### src/rtl/core_pkg.sv
// Shared core definitions: instruction width, default reset PC, NOP encoding
// and the fetch buffer payload layout.
package core_pkg;

    localparam int          INST_W           = 32;
    localparam int          FETCH_W          = 2 * INST_W;
    localparam logic [31:0] RESET_PC_DEFAULT = 32'h0000_0000;
    localparam logic [31:0] INST_NOP         = 32'h0000_0013;

    // Fetch addresses are always word aligned; low byte-offset bits are dropped.
    function automatic logic [31:0] align_pc(input logic [31:0] pc);
        return {pc[31:2], 2'b00};
    endfunction

endpackage

### src/rtl/fetch_fifo.sv
// Two-entry instruction/PC buffer. The payload is {pc, inst}.
// Flush takes priority over push and pop.
module fetch_fifo
    import core_pkg::*;
#(
    parameter int W = FETCH_W
) (
    input  logic         clk,
    input  logic         rstn,
    input  logic         flush,
    input  logic         push,
    input  logic [W-1:0] push_data,
    input  logic         pop,
    output logic [W-1:0] head,
    output logic [1:0]   count
);

    logic [W-1:0] mem [2];
    logic         wr_ptr;
    logic         rd_ptr;
    logic [1:0]   cnt;

    always_ff @(posedge clk or negedge rstn) begin
        if (!rstn) begin
            mem[0] <= '0;
            mem[1] <= '0;
            wr_ptr <= 1'b0;
            rd_ptr <= 1'b0;
            cnt    <= 2'd0;
        end else if (flush) begin
            wr_ptr <= 1'b0;
            rd_ptr <= 1'b0;
            cnt    <= 2'd0;
        end else begin
            if (push) begin
                mem[wr_ptr] <= push_data;
                wr_ptr      <= ~wr_ptr;
            end
            if (pop) begin
                rd_ptr <= ~rd_ptr;
            end
            cnt <= cnt + {1'b0, push} - {1'b0, pop};
        end
    end

    assign head  = mem[rd_ptr];
    assign count = cnt;

endmodule

### src/rtl/inst_fetch.sv
// Instruction fetch stage: issues reads to a synchronous instruction memory
// and buffers up to two instructions for decode. Redirects flush everything.
// Optional build macro INST_FETCH_PERF_EN adds the perf_fetch_cnt counter.
module inst_fetch
    import core_pkg::*;
#(
    parameter int          ADDR_W   = 10,
    parameter logic [31:0] RESET_PC = RESET_PC_DEFAULT
) (
    input  logic              clk,
    input  logic              rstn,
    output logic              mem_en,
    output logic [ADDR_W-1:0] mem_addr,
    input  logic [31:0]       mem_rdata,
    input  logic              redirect_valid,
    input  logic [31:0]       redirect_pc,
    output logic              out_valid,
    input  logic              out_ready,
    output logic [31:0]       out_inst,
    output logic [31:0]       out_pc
`ifdef INST_FETCH_PERF_EN
    ,
    output logic [31:0]       perf_fetch_cnt
`endif
);

    logic [31:0]        pc;
    logic               inflight;
    logic [31:0]        inflight_pc;
    logic [1:0]         count;
    logic [FETCH_W-1:0] head;
    logic               pop;
    logic [2:0]         occupancy;
    logic               issue;

    assign out_valid = (count != 2'd0);
    assign pop       = out_valid & out_ready;
    // pop implies count >= 1, so this never underflows
    assign occupancy = {1'b0, count} + {2'b0, inflight} - {2'b0, pop};
    assign issue     = rstn & ~redirect_valid & (occupancy < 3'd2);

    assign mem_en   = issue;
    assign mem_addr = pc[ADDR_W+1:2];

    always_ff @(posedge clk or negedge rstn) begin
        if (!rstn) begin
            pc          <= RESET_PC;
            inflight    <= 1'b0;
            inflight_pc <= '0;
        end else if (redirect_valid) begin
            pc       <= align_pc(redirect_pc);
            inflight <= 1'b0;
        end else begin
            inflight <= issue;
            if (issue) begin
                pc          <= pc + 32'd4;
                inflight_pc <= pc;
            end
        end
    end

    fetch_fifo #(.W(FETCH_W)) u_fifo (
        .clk       (clk),
        .rstn      (rstn),
        .flush     (redirect_valid),
        .push      (inflight & ~redirect_valid),
        .push_data ({inflight_pc, mem_rdata}),
        .pop       (pop),
        .head      (head),
        .count     (count)
    );

    assign out_pc   = head[FETCH_W-1:INST_W];
    assign out_inst = head[INST_W-1:0];

`ifdef INST_FETCH_PERF_EN
    // Counts every accepted transfer, including one coincident with a redirect.
    always_ff @(posedge clk or negedge rstn) begin
        if (!rstn) begin
            perf_fetch_cnt <= '0;
        end else if (pop) begin
            perf_fetch_cnt <= perf_fetch_cnt + 32'd1;
        end
    end
`endif

endmodule

### config.mk
export PLATFORM = asap7
export DESIGN_NAME = inst_fetch
export DESIGN_NICKNAME = d
export VERILOG_FILES = /design/src/rtl/core_pkg.sv /design/src/rtl/fetch_fifo.sv /design/src/rtl/inst_fetch.sv
export SDC_FILE = /design/constraint.sdc
export NUM_CORES = 1
export LEC_CHECK = 0
export ABC_AREA = 1
export BUFFER_PORTS_ARGS = -buffer_cell BUFx2_ASAP7_75t_R
export CORE_MARGIN = 1.5
export CORE_UTILIZATION = 59
export CORNER = BC
export DETAILED_ROUTE_END_ITERATION = 8
export HOLD_SLACK_MARGIN = 3.0
export PLACE_DENSITY = 0.8
export SETUP_SLACK_MARGIN = 10.0
export SYNTH_ARGS = -nofsm -noshare
export SYNTH_HDL_FRONTEND = slang
export SYNTH_SLANG_ARGS = --single-unit
### constraint.sdc
# times in ps, capacitances in fF
create_clock -name clk -period 220 [get_ports clk]
set_input_delay 44 -clock clk [delete_from_list [all_inputs] [get_ports clk]]
set_output_delay 44 -clock clk [all_outputs]
set_load 2 [all_outputs]
After elaboration in Yosys (flattened, before gate mapping):

Index checks and enable logic that the tools add are counted.

* flip-flop bits (word level): 197
* input bits: 68
* output and inout port bits: 76
* logic and storage cells: 47

* $add $sub $neg: 5
* $lt $le $gt $ge: 4
* mux-type cells: 14
* bitwise operators: 9
* reduce and logical (&&, ||, !) cells: 7

Operators by type and width (count)
* $mux 64: 4
* $bwmux 128: 1
* $demux 64 s1: 1
* $mux 32: 2
* $add 32x3->32 const B: 1
* $reduce_bool 2->1: 4
* $mux 1: 5
* $and 1x1->1: 4
* $ge 2x2->1 const B: 2
* $not 1->2: 2
* $reduce_and 2->1: 2
* $add 2x1->3: 1
* $lt 3x2->1 const B: 1
* $not 1->1: 3
* $sub 3x1->3: 1
* $add 2x1->2: 1
* $lt 2x1->1 const B: 1
* $mux 2: 1
* $sub 2x1->2: 1
* $logic_and 1x1->1: 1

Longest topological paths before layout:

Gate-level depths: netlist of run 1.

* depth after elaboration: 7
* mapped depth: 8
* gate-level depth less buffers: 8

Hierarchy:

A second synthesis of run 1 with hierarchy kept.

* cell total of the unflattened synthesis: 1144
* area total of the unflattened synthesis: 155.044 sq um

Modules (own cells, without submodules)
* fetch_fifo: times used 1, cells an instance 653, area an instance 93.954 sq um, sequential area each 50.039 sq um
* inst_fetch: times used 1, cells an instance 491, area an instance 61.090 sq um, sequential area each 23.124 sq um

Least setup slack after synthesis of run 1:

No wires, ideal clock.

* path kind: register to output
* from: reg u_fifo.cnt[0], in the netlist u_fifo.count[0]
* to: out mem_en
* arrival time: 160.6 ps
* required time: 176.0 ps
* path slack: 15.4 ps
* stages on the path, launching flop included: 7
* path buffers: 1
* cell sequence: DFFASRHQNx1 > NAND2x1 > NOR2x1 > OAI21x1 > NAND2x2 > NOR2x2 > BUFx2

* cells in the longest elaborated chain, start to end: 5
* elaborated cells between the ends (all ways): 6
* those cells by class: add/sub: 2; order compare: 1; bitwise: 2; reduce/logical: 1

RTL lines
* start, declared: line fetch_fifo.sv:21 `logic [1:0] cnt;`
* start signal, assigned: line fetch_fifo.sv:42 `cnt <= cnt + {1'b0, push} - {1'b0, pop};`
* branches (longest 2 deep; another with $add 2x1->3)
* $sub 3x1->3 (*): line inst_fetch.sv:39 `assign occupancy = {1'b0, count} + {2'b0, inflight} - {2'b0, pop};`
* $lt 3x2->1 (*): line inst_fetch.sv:40 `assign issue = rstn & ~redirect_valid & (occupancy < 3'd2);`
* $and 1x1->1 (*): line inst_fetch.sv:40
* end, declared: line inst_fetch.sv:12 `output logic mem_en,`

Every way passes the cells marked *.

Final worst setup path of run 1:

* from: reg u_fifo.rd_ptr
* to: out out_inst[27]

* cells in the longest elaborated chain, start to end: 4

RTL lines
* start, declared: line fetch_fifo.sv:20 `logic rd_ptr;`
* start signal, assigned: line fetch_fifo.sv:40 `rd_ptr <= ~rd_ptr;`
* $not 1->2 (implied by the code): line fetch_fifo.sv:46 `assign head = mem[rd_ptr];`
* $mux 64 (implied by the code) (3 in a row): line fetch_fifo.sv:46
* end, declared: line inst_fetch.sv:19 `output logic [31:0] out_inst,`

No other way between the ends. The select of a mux whose other input is x is not followed.

==> results of run 1 <==
[kinds of logic after synthesis]
kind of cell,after synthesis,share of synthesized area [%]
xor+xnor,7,0.751
compound gates,323,21.8
flops,189,47.9
buf+inv,191,7.30
simple gates,372,22.2
other cells,2,0.0585
[critical path, stage by stage, from the launching register on]
cell,delay [ps]
DFFASRHQNx1,43
BUFx6f,17
BUFx24,22
NOR2x1,15
AO21x1,17
BUFx2,15
[cell type report]
type	count	share of cell area, %
clock inverters	11	0.760
flip-flops and latches	189	38.9
tie cells	191	4.54
inverters	116	2.83
multi-input cells	702	37.1
repair buffers	254	11.9
well taps	116	1.84
clock buffers	20	2.09
[stage by stage]
stage	util, %	total power [mW]	setup slack (ps)	cell area, µm²
after global routing	74.1	4.07	-35.2	184
final	74.1	3.95	-28.7	184
after floorplan	-	2.60	15.4	158
after CTS	72.8	3.93	-21.8	181
after global placement	68.2	2.86	10.5	170
after detailed placement	68.2	2.88	7.91	170
[sequential cells by signal, indices dropped and copies added (netlist names)]
register       flops
inflight_pc       30
u_fifo.mem       124
pc                30
u_fifo.count       2
u_fifo.wr_ptr      1
u_fifo.rd_ptr      1
inflight           1
[cells in the mapped netlist (all sizes together)]
cell         n
OR2          1
AND3        33
AND2        28
OAI21       99
TIEHI        1
NAND2      152
DFFASRHQN  189
XOR2         7
NAND3        5
TIELO        1
NOR2       151
AOI21       30
AND4         1
OA21        35
INV        116
AO21       159
BUF         75
NOR3         1
[report_power, final]
part | internal, mW | switching, mW
combinational | 0.585 | 0.608
clock | 0.518 | 0.500
sequential | 1.50 | 0.237
[routing by layer]
layer,share of wire (%),vias up,track usage [%]
M1,-,4016,-
M6,0,0,0
M5,2.3,0,2.08
M2,36,5791,24.2
M4,10,78,2.32
M3,51,674,21.3
M7,0,-,0
[timing repair]
action	4_1_cts	5_1_grt
endpoints found under the setup margin	65	108
gates resized for setup	12	36
hold endpoints to repair	76	11
pin swaps	6	11
cloned	3	0
hold buffers	55	11
setup buffers	11	9
[path summary, 6_finish.rpt]
path | startpoint | endpoint | cells past startpoint
worst max-delay path | u_fifo.rd_ptr | out_inst[27] | 5
worst min-delay path | redirect_pc[3] | pc[3] | 4
worst max register to register | u_fifo.count[0] | pc[3] | 9
worst min register to register | inflight_pc[29] | u_fifo.mem[61] | 1
max in group asynchronous | rstn | u_fifo.mem[77] | 2
min in group asynchronous | rstn | u_fifo.mem[116] | 2
==> metrics.md, run 1 <==
| Metric | Value |
|---|---|
| Critical Path End Type | `output pin` |
| RD Place Congestion | `0.547` |
| Synth Instances | `1,084` |
| Row Count | `58` |
| Max_cap viols | `0` |
| Final Slew Violations | `0` |
| DRT Wirelength | `3050 µm` |
| Fillers | `1,317` |
| CP arrival | `205 ps` |
| Footprint of the multi-input gates | `68.4 µm²` |
| Post-Synthesis Cell Area | `150 µm²` |
| Via count | `10,600` |
| Yosys warns | `1` |
| CTS Buf Count | `17` |
| Dpl cells | `1,480` |
| Wire length on M3 | `1560 µm` |
| Vias/cell | `6.60` |
| Core area | `249 µm²` |
| Most common cell after layout, fill and taps aside | `BUFx2` |
| Net count, final | `1,539` |
| Period utilization | `113%` |
| Most frequent cells in the layout | `BUFx2 (193), DFFASRHQNx1 (189), TIEHIx1 (189), AO21x1 (159), NOR2x1 (138)` |
| CTS Sinks | `189` |
| Startpoint types | `flip-flop` |
| Synth Register Bits | `189` |
| Grt total ovfl | `0` |
| Share of the synthesized area in the top cell type | `47.9%` |
| Die X | `18.9 µm` |
| Setup-failing EPs final | `63` |
| CTS root buffer | `BUFx4` |
| Synth unique cells | `24` |
| CTS tree | `built` |
| Setup TNS | `-1430 ps` |
| CTS max path bufs | `2` |
| Crit path max fanout | `29` |
| Min Hold Slack | `4.57 ps` |
| H-tree levels | `4` |
| Final worst setup slack | `-28.7 ps` |
| IO Port Bufs | `139` |
| Final Hold Fails | `0` |
| Share of layout cells above drive strength 1 | `26.6%` |
| Area leader, netlist | `DFFASRHQNx1` |
| Wire per inst | `1.91 µm` |
| Max frequency | `4020 MHz` |
| Worst-skew pair later-pin latency | `65 ps` |
| PD cells | `21,400 nW/µm²` |
| Req. time, crit path | `176 ps` |
| Clk slew on worst S/H paths | `16 ps` |
| Global-route wire length before repair | `4880 µm` |
| Area growth syn-to-layout | `23.1%` |
| Gr usage total | `10.2%` |
| Die area | `358 µm²` |
| CP Class | `flip-flop to output pin` |
| Antenna-violating nets left | `0` |
| Leakage power | `89.4 nW` |
| Fin crit period | `249 ps` |
| Register area share after synthesis | `47.9%` |
| Hold WC Path Type | `input port to flip-flop` |
| R2r setup slk | `15 ps` |
| Mean Syn Cell Area | `0.138 µm²` |
| Max IR drop VDD | `8.78 mV` |
| DR WL M4 | `307 µm` |
| Failing checks | `negative setup slack` |
| Dpl hpwl | `2070 µm` |
| Relative slew slack | `31.2%` |
| Vias in the first global route | `9,580` |
| Ports | `144` |
| Largest net degree at the start of global routing | `122` |
| Wire length on M2 | `1110 µm` |
| RSZ-0062 raised after global routing | `yes` |
| Initial Util | `60.1%` |
| Worst slew pin tran | `220 ps` |
| Initial DRC Count | `234` |
| FF/Latch Area | `71.6 µm²` |
| Die Height | `18.9 µm` |
| N_diodes | `0` |
| Max Clock Skew | `5.82 ps` |
| DR pass1 iterations | `4` |
| Status | `complete, but fails checks` |
| DR DRC count | `0` |
| Non-Filler Instances | `1,599` |
| Synth area leaders | `DFFASRHQNx1 (48%), AO21x1 (9.3%), NAND2x1 (8.8%), NOR2x1 (8.7%), OAI21x1 (7.7%)` |
No activity file was read; power rests on OpenSTA's default activity.
==> run 2: changes to the inputs <==
CORE_UTILIZATION = 30   (was 59)
PLACE_DENSITY = 0.47   (was 0.8)
SKIP_CTS_REPAIR_TIMING = 1   (was not set)
==> run 2 against run 1 <==
Routed wire length grew 16%; the flow still finishes with violations (negative setup slack); hold slack gained 2.0 ps; die area grew 79%; clock skew grew 1.2 ps; non-clock buffer count grew 17; clock power grew 40%; flip-flop and latch count is the same; power grew 11%; largest cell class unchanged; critical endpoint is now out_inst[6].
==> metrics.md, run 2 (synthesis gave the netlist of run 1 again) <==
| Metric | Value |
|---|---|
| Crit path max fanout | `66 (was 29)` |
| Max reg flops | `124 (unchanged)` |
| Finished layout cell area | `190 µm² (was 184 µm²)` |
| Initial Util | `30.3% (was 60.1%)` |
| Vias in the first global route | `9,165 (was 9,580)` |
| Hold WC Path Type | `input port to flip-flop (unchanged)` |
| Fillers | `2,573 (was 1,317)` |
| Req. time, crit path | `176 ps (about the same)` |
| Vias/cell | `6.25 (was 6.60)` |
| Worst R2R Path Depth | `10 (was 9)` |
| Grt total ovfl | `0 (unchanged)` |
| Row Count | `82 (was 58)` |
| CP Class | `flip-flop to output pin (unchanged)` |
| DRT Wirelength | `3520 µm (was 3050 µm)` |
| Worst slew pin tran | `160 ps (was 220 ps)` |
| RSZ-0062 raised after global routing | `yes (unchanged)` |
| Total power | `4.38 mW (was 3.95 mW)` |
| Biggest regs | `u_fifo.mem: 124 flops, inflight_pc: 30 flops, pc: 30 flops (unchanged)` |
| CTS max path bufs | `2 (unchanged)` |
| RD Place Congestion | `0.534 (was 0.547)` |
| Clk slew on worst S/H paths | `11 ps (was 16 ps)` |
| Max frequency | `3450 MHz (was 4020 MHz)` |
| CTS root buffer | `BUFx8 (was BUFx4)` |
| IO Port Bufs | `139 (unchanged)` |
| Area post-placement | `171 µm² (was 170 µm²)` |
| Fin crit period | `290 ps (was 249 ps)` |
| CTS Sinks | `189 (unchanged)` |
| Worst-skew pair later-pin latency | `63 ps (was 65 ps)` |
| Top reg by flops | `u_fifo.mem (unchanged)` |
| Startpoint types | `flip-flop (unchanged)` |
| CTS Buf Count | `17 (unchanged)` |
| Final Slew Violations | `0 (unchanged)` |
| Leakage power | `94.2 nW (was 89.4 nW)` |
| Setup-failing EPs final | `63 (unchanged)` |
| Final Hold Fails | `0 (unchanged)` |
| Family with the most delay on the worst path | `flip-flops (was buffers and inverters)` |
| CP cell instances | `BUFx24 -> NOR2x1 -> AO21x1 -> BUFx2 (was BUFx6f -> BUFx24 -> NOR2x1 -> AO21x1 -> BUFx2)` |
| CP arrival | `246 ps (was 205 ps)` |
| Core area | `494 µm² (was 249 µm²)` |
| H-tree levels | `4 (unchanged)` |
| Final core occ | `38.4% (was 74.1%)` |
| Critical Path Slowest Stage Cell | `DFFASRHQNx1 (unchanged)` |
| Via count | `10,400 (was 10,600)` |
| Area growth syn-to-layout | `26.9% (was 23.1%)` |
| DR DRC count | `0 (unchanged)` |
| Wire per inst | `2.12 µm (was 1.91 µm)` |
| Critical Path End Type | `output pin (unchanged)` |
| Share of layout cells above drive strength 1 | `27.2% (was 26.6%)` |
| Max Clock Skew | `7.07 ps (was 5.82 ps)` |
| Most frequent cells in the layout | `DFFASRHQNx1 (189), TIEHIx1 (189), BUFx2 (186), AO21x1 (159), NAND2x1 (141) (was BUFx2 (193), DFFASRHQNx1 (189), TIEHIx1 (189), AO21x1 (159), NOR2x1 (138))` |
| Dpl cells | `1,537 (was 1,480)` |
| Non-Filler Instances | `1,665 (was 1,599)` |
| Dpl hpwl | `2430 µm (was 2070 µm)` |
| Antenna-violating nets left | `0 (unchanged)` |
| Min Hold Slack | `6.61 ps (was 4.57 ps)` |
| Die X | `25.3 µm (was 18.9 µm)` |
| Gr usage total | `6.59% (was 10.2%)` |
| Cell count along the critical path | `4 (was 5)` |
| Global-route wire length before repair | `5250 µm (was 4880 µm)` |
| Relative slew slack | `50.0% (was 31.2%)` |
| Worst path bufs/invs | `2 (was 3)` |
| Final worst setup slack | `-70.1 ps (was -28.7 ps)` |
| Period utilization | `132% (was 113%)` |
| Die Height | `25.3 µm (was 18.9 µm)` |
| Die area | `641 µm² (was 358 µm²)` |
| Net count, final | `1,556 (was 1,539)` |
| Largest net degree at the start of global routing | `89 (was 122)` |
| CTS tree | `built (unchanged)` |
| N_diodes | `0 (unchanged)` |
| Max IR drop VDD | `7.76 mV (was 8.78 mV)` |
| Worst Hold Depth | `4 (unchanged)` |
| Status | `complete, but fails checks (unchanged)` |
| Max incr delay on CP | `50 ps (was 43 ps)` |
| Ports | `144 (unchanged)` |
| Max_cap viols | `0 (unchanged)` |
| Initial DRC Count | `127 (was 234)` |
| DR pass1 iterations | `3 (was 4)` |
| PD cells | `23,100 nW/µm² (was 21,400 nW/µm²)` |
| Failing checks | `negative setup slack (unchanged)` |
[run 2: report_power, final]
group,total (mW),switching [mW],internal [mW]
Combinational,1.22,0.611,0.605
Clock,1.43,0.576,0.853
Sequential,1.74,0.235,1.50
[run 2: tightest hold or removal path: stages]
cell	delay (ps)
BUFx2	10
AND2x2	14
AOI21x1	6
OAI21x1	5
[run 2: area by class of cell]
cell class / count / area (µm²) / share of cell area, %
Clock buffer: 22 / 6.31 / 3.33
Clock inverter: 10 / 1.11 / 0.584
Inverter: 116 / 5.35 / 2.82
Multi-Input combinational cell: 702 / 68.1 / 35.9
Sequential cell: 189 / 71.6 / 37.8
Tap cell: 164 / 4.78 / 2.52
Tie cell: 191 / 8.35 / 4.40
Timing Repair Buffer: 271 / 24.1 / 12.7
[run 2: per-layer routing]
metal,share of wire (%),vias up,routed length [µm],GRT usage (%)
M2,44,5902,1540,15.8
M3,47,371,1660,12.4
M6,0,0,0,0
M7,0,-,0,0
M5,2.6,0,93,2.05
M1,-,4051,-,-
M4,6.5,81,228,2.21
[run 2: path summary, 6_finish.rpt]
path                                 startpoint  slack, ps             end
worst min-delay path            redirect_pc[25]          7          pc[25]
min in group asynchronous                  rstn         14  u_fifo.mem[19]
max in group asynchronous                  rstn         78  u_fifo.mem[39]
worst max-delay path              u_fifo.rd_ptr        -70     out_inst[6]
worst min register to register  inflight_pc[26]         39  u_fifo.mem[58]
worst max register to register  u_fifo.count[0]         11          pc[24]
[run 2: stage by stage]
stage	setup TNS, ps	worst slack, ps
after floorplan	0	15.4
after global placement	-6.66	-1.38
after detailed placement	-6.71	-1.63
after CTS	-1972	-46.9
after global routing	-3453	-83.9
final	-2640	-70.1
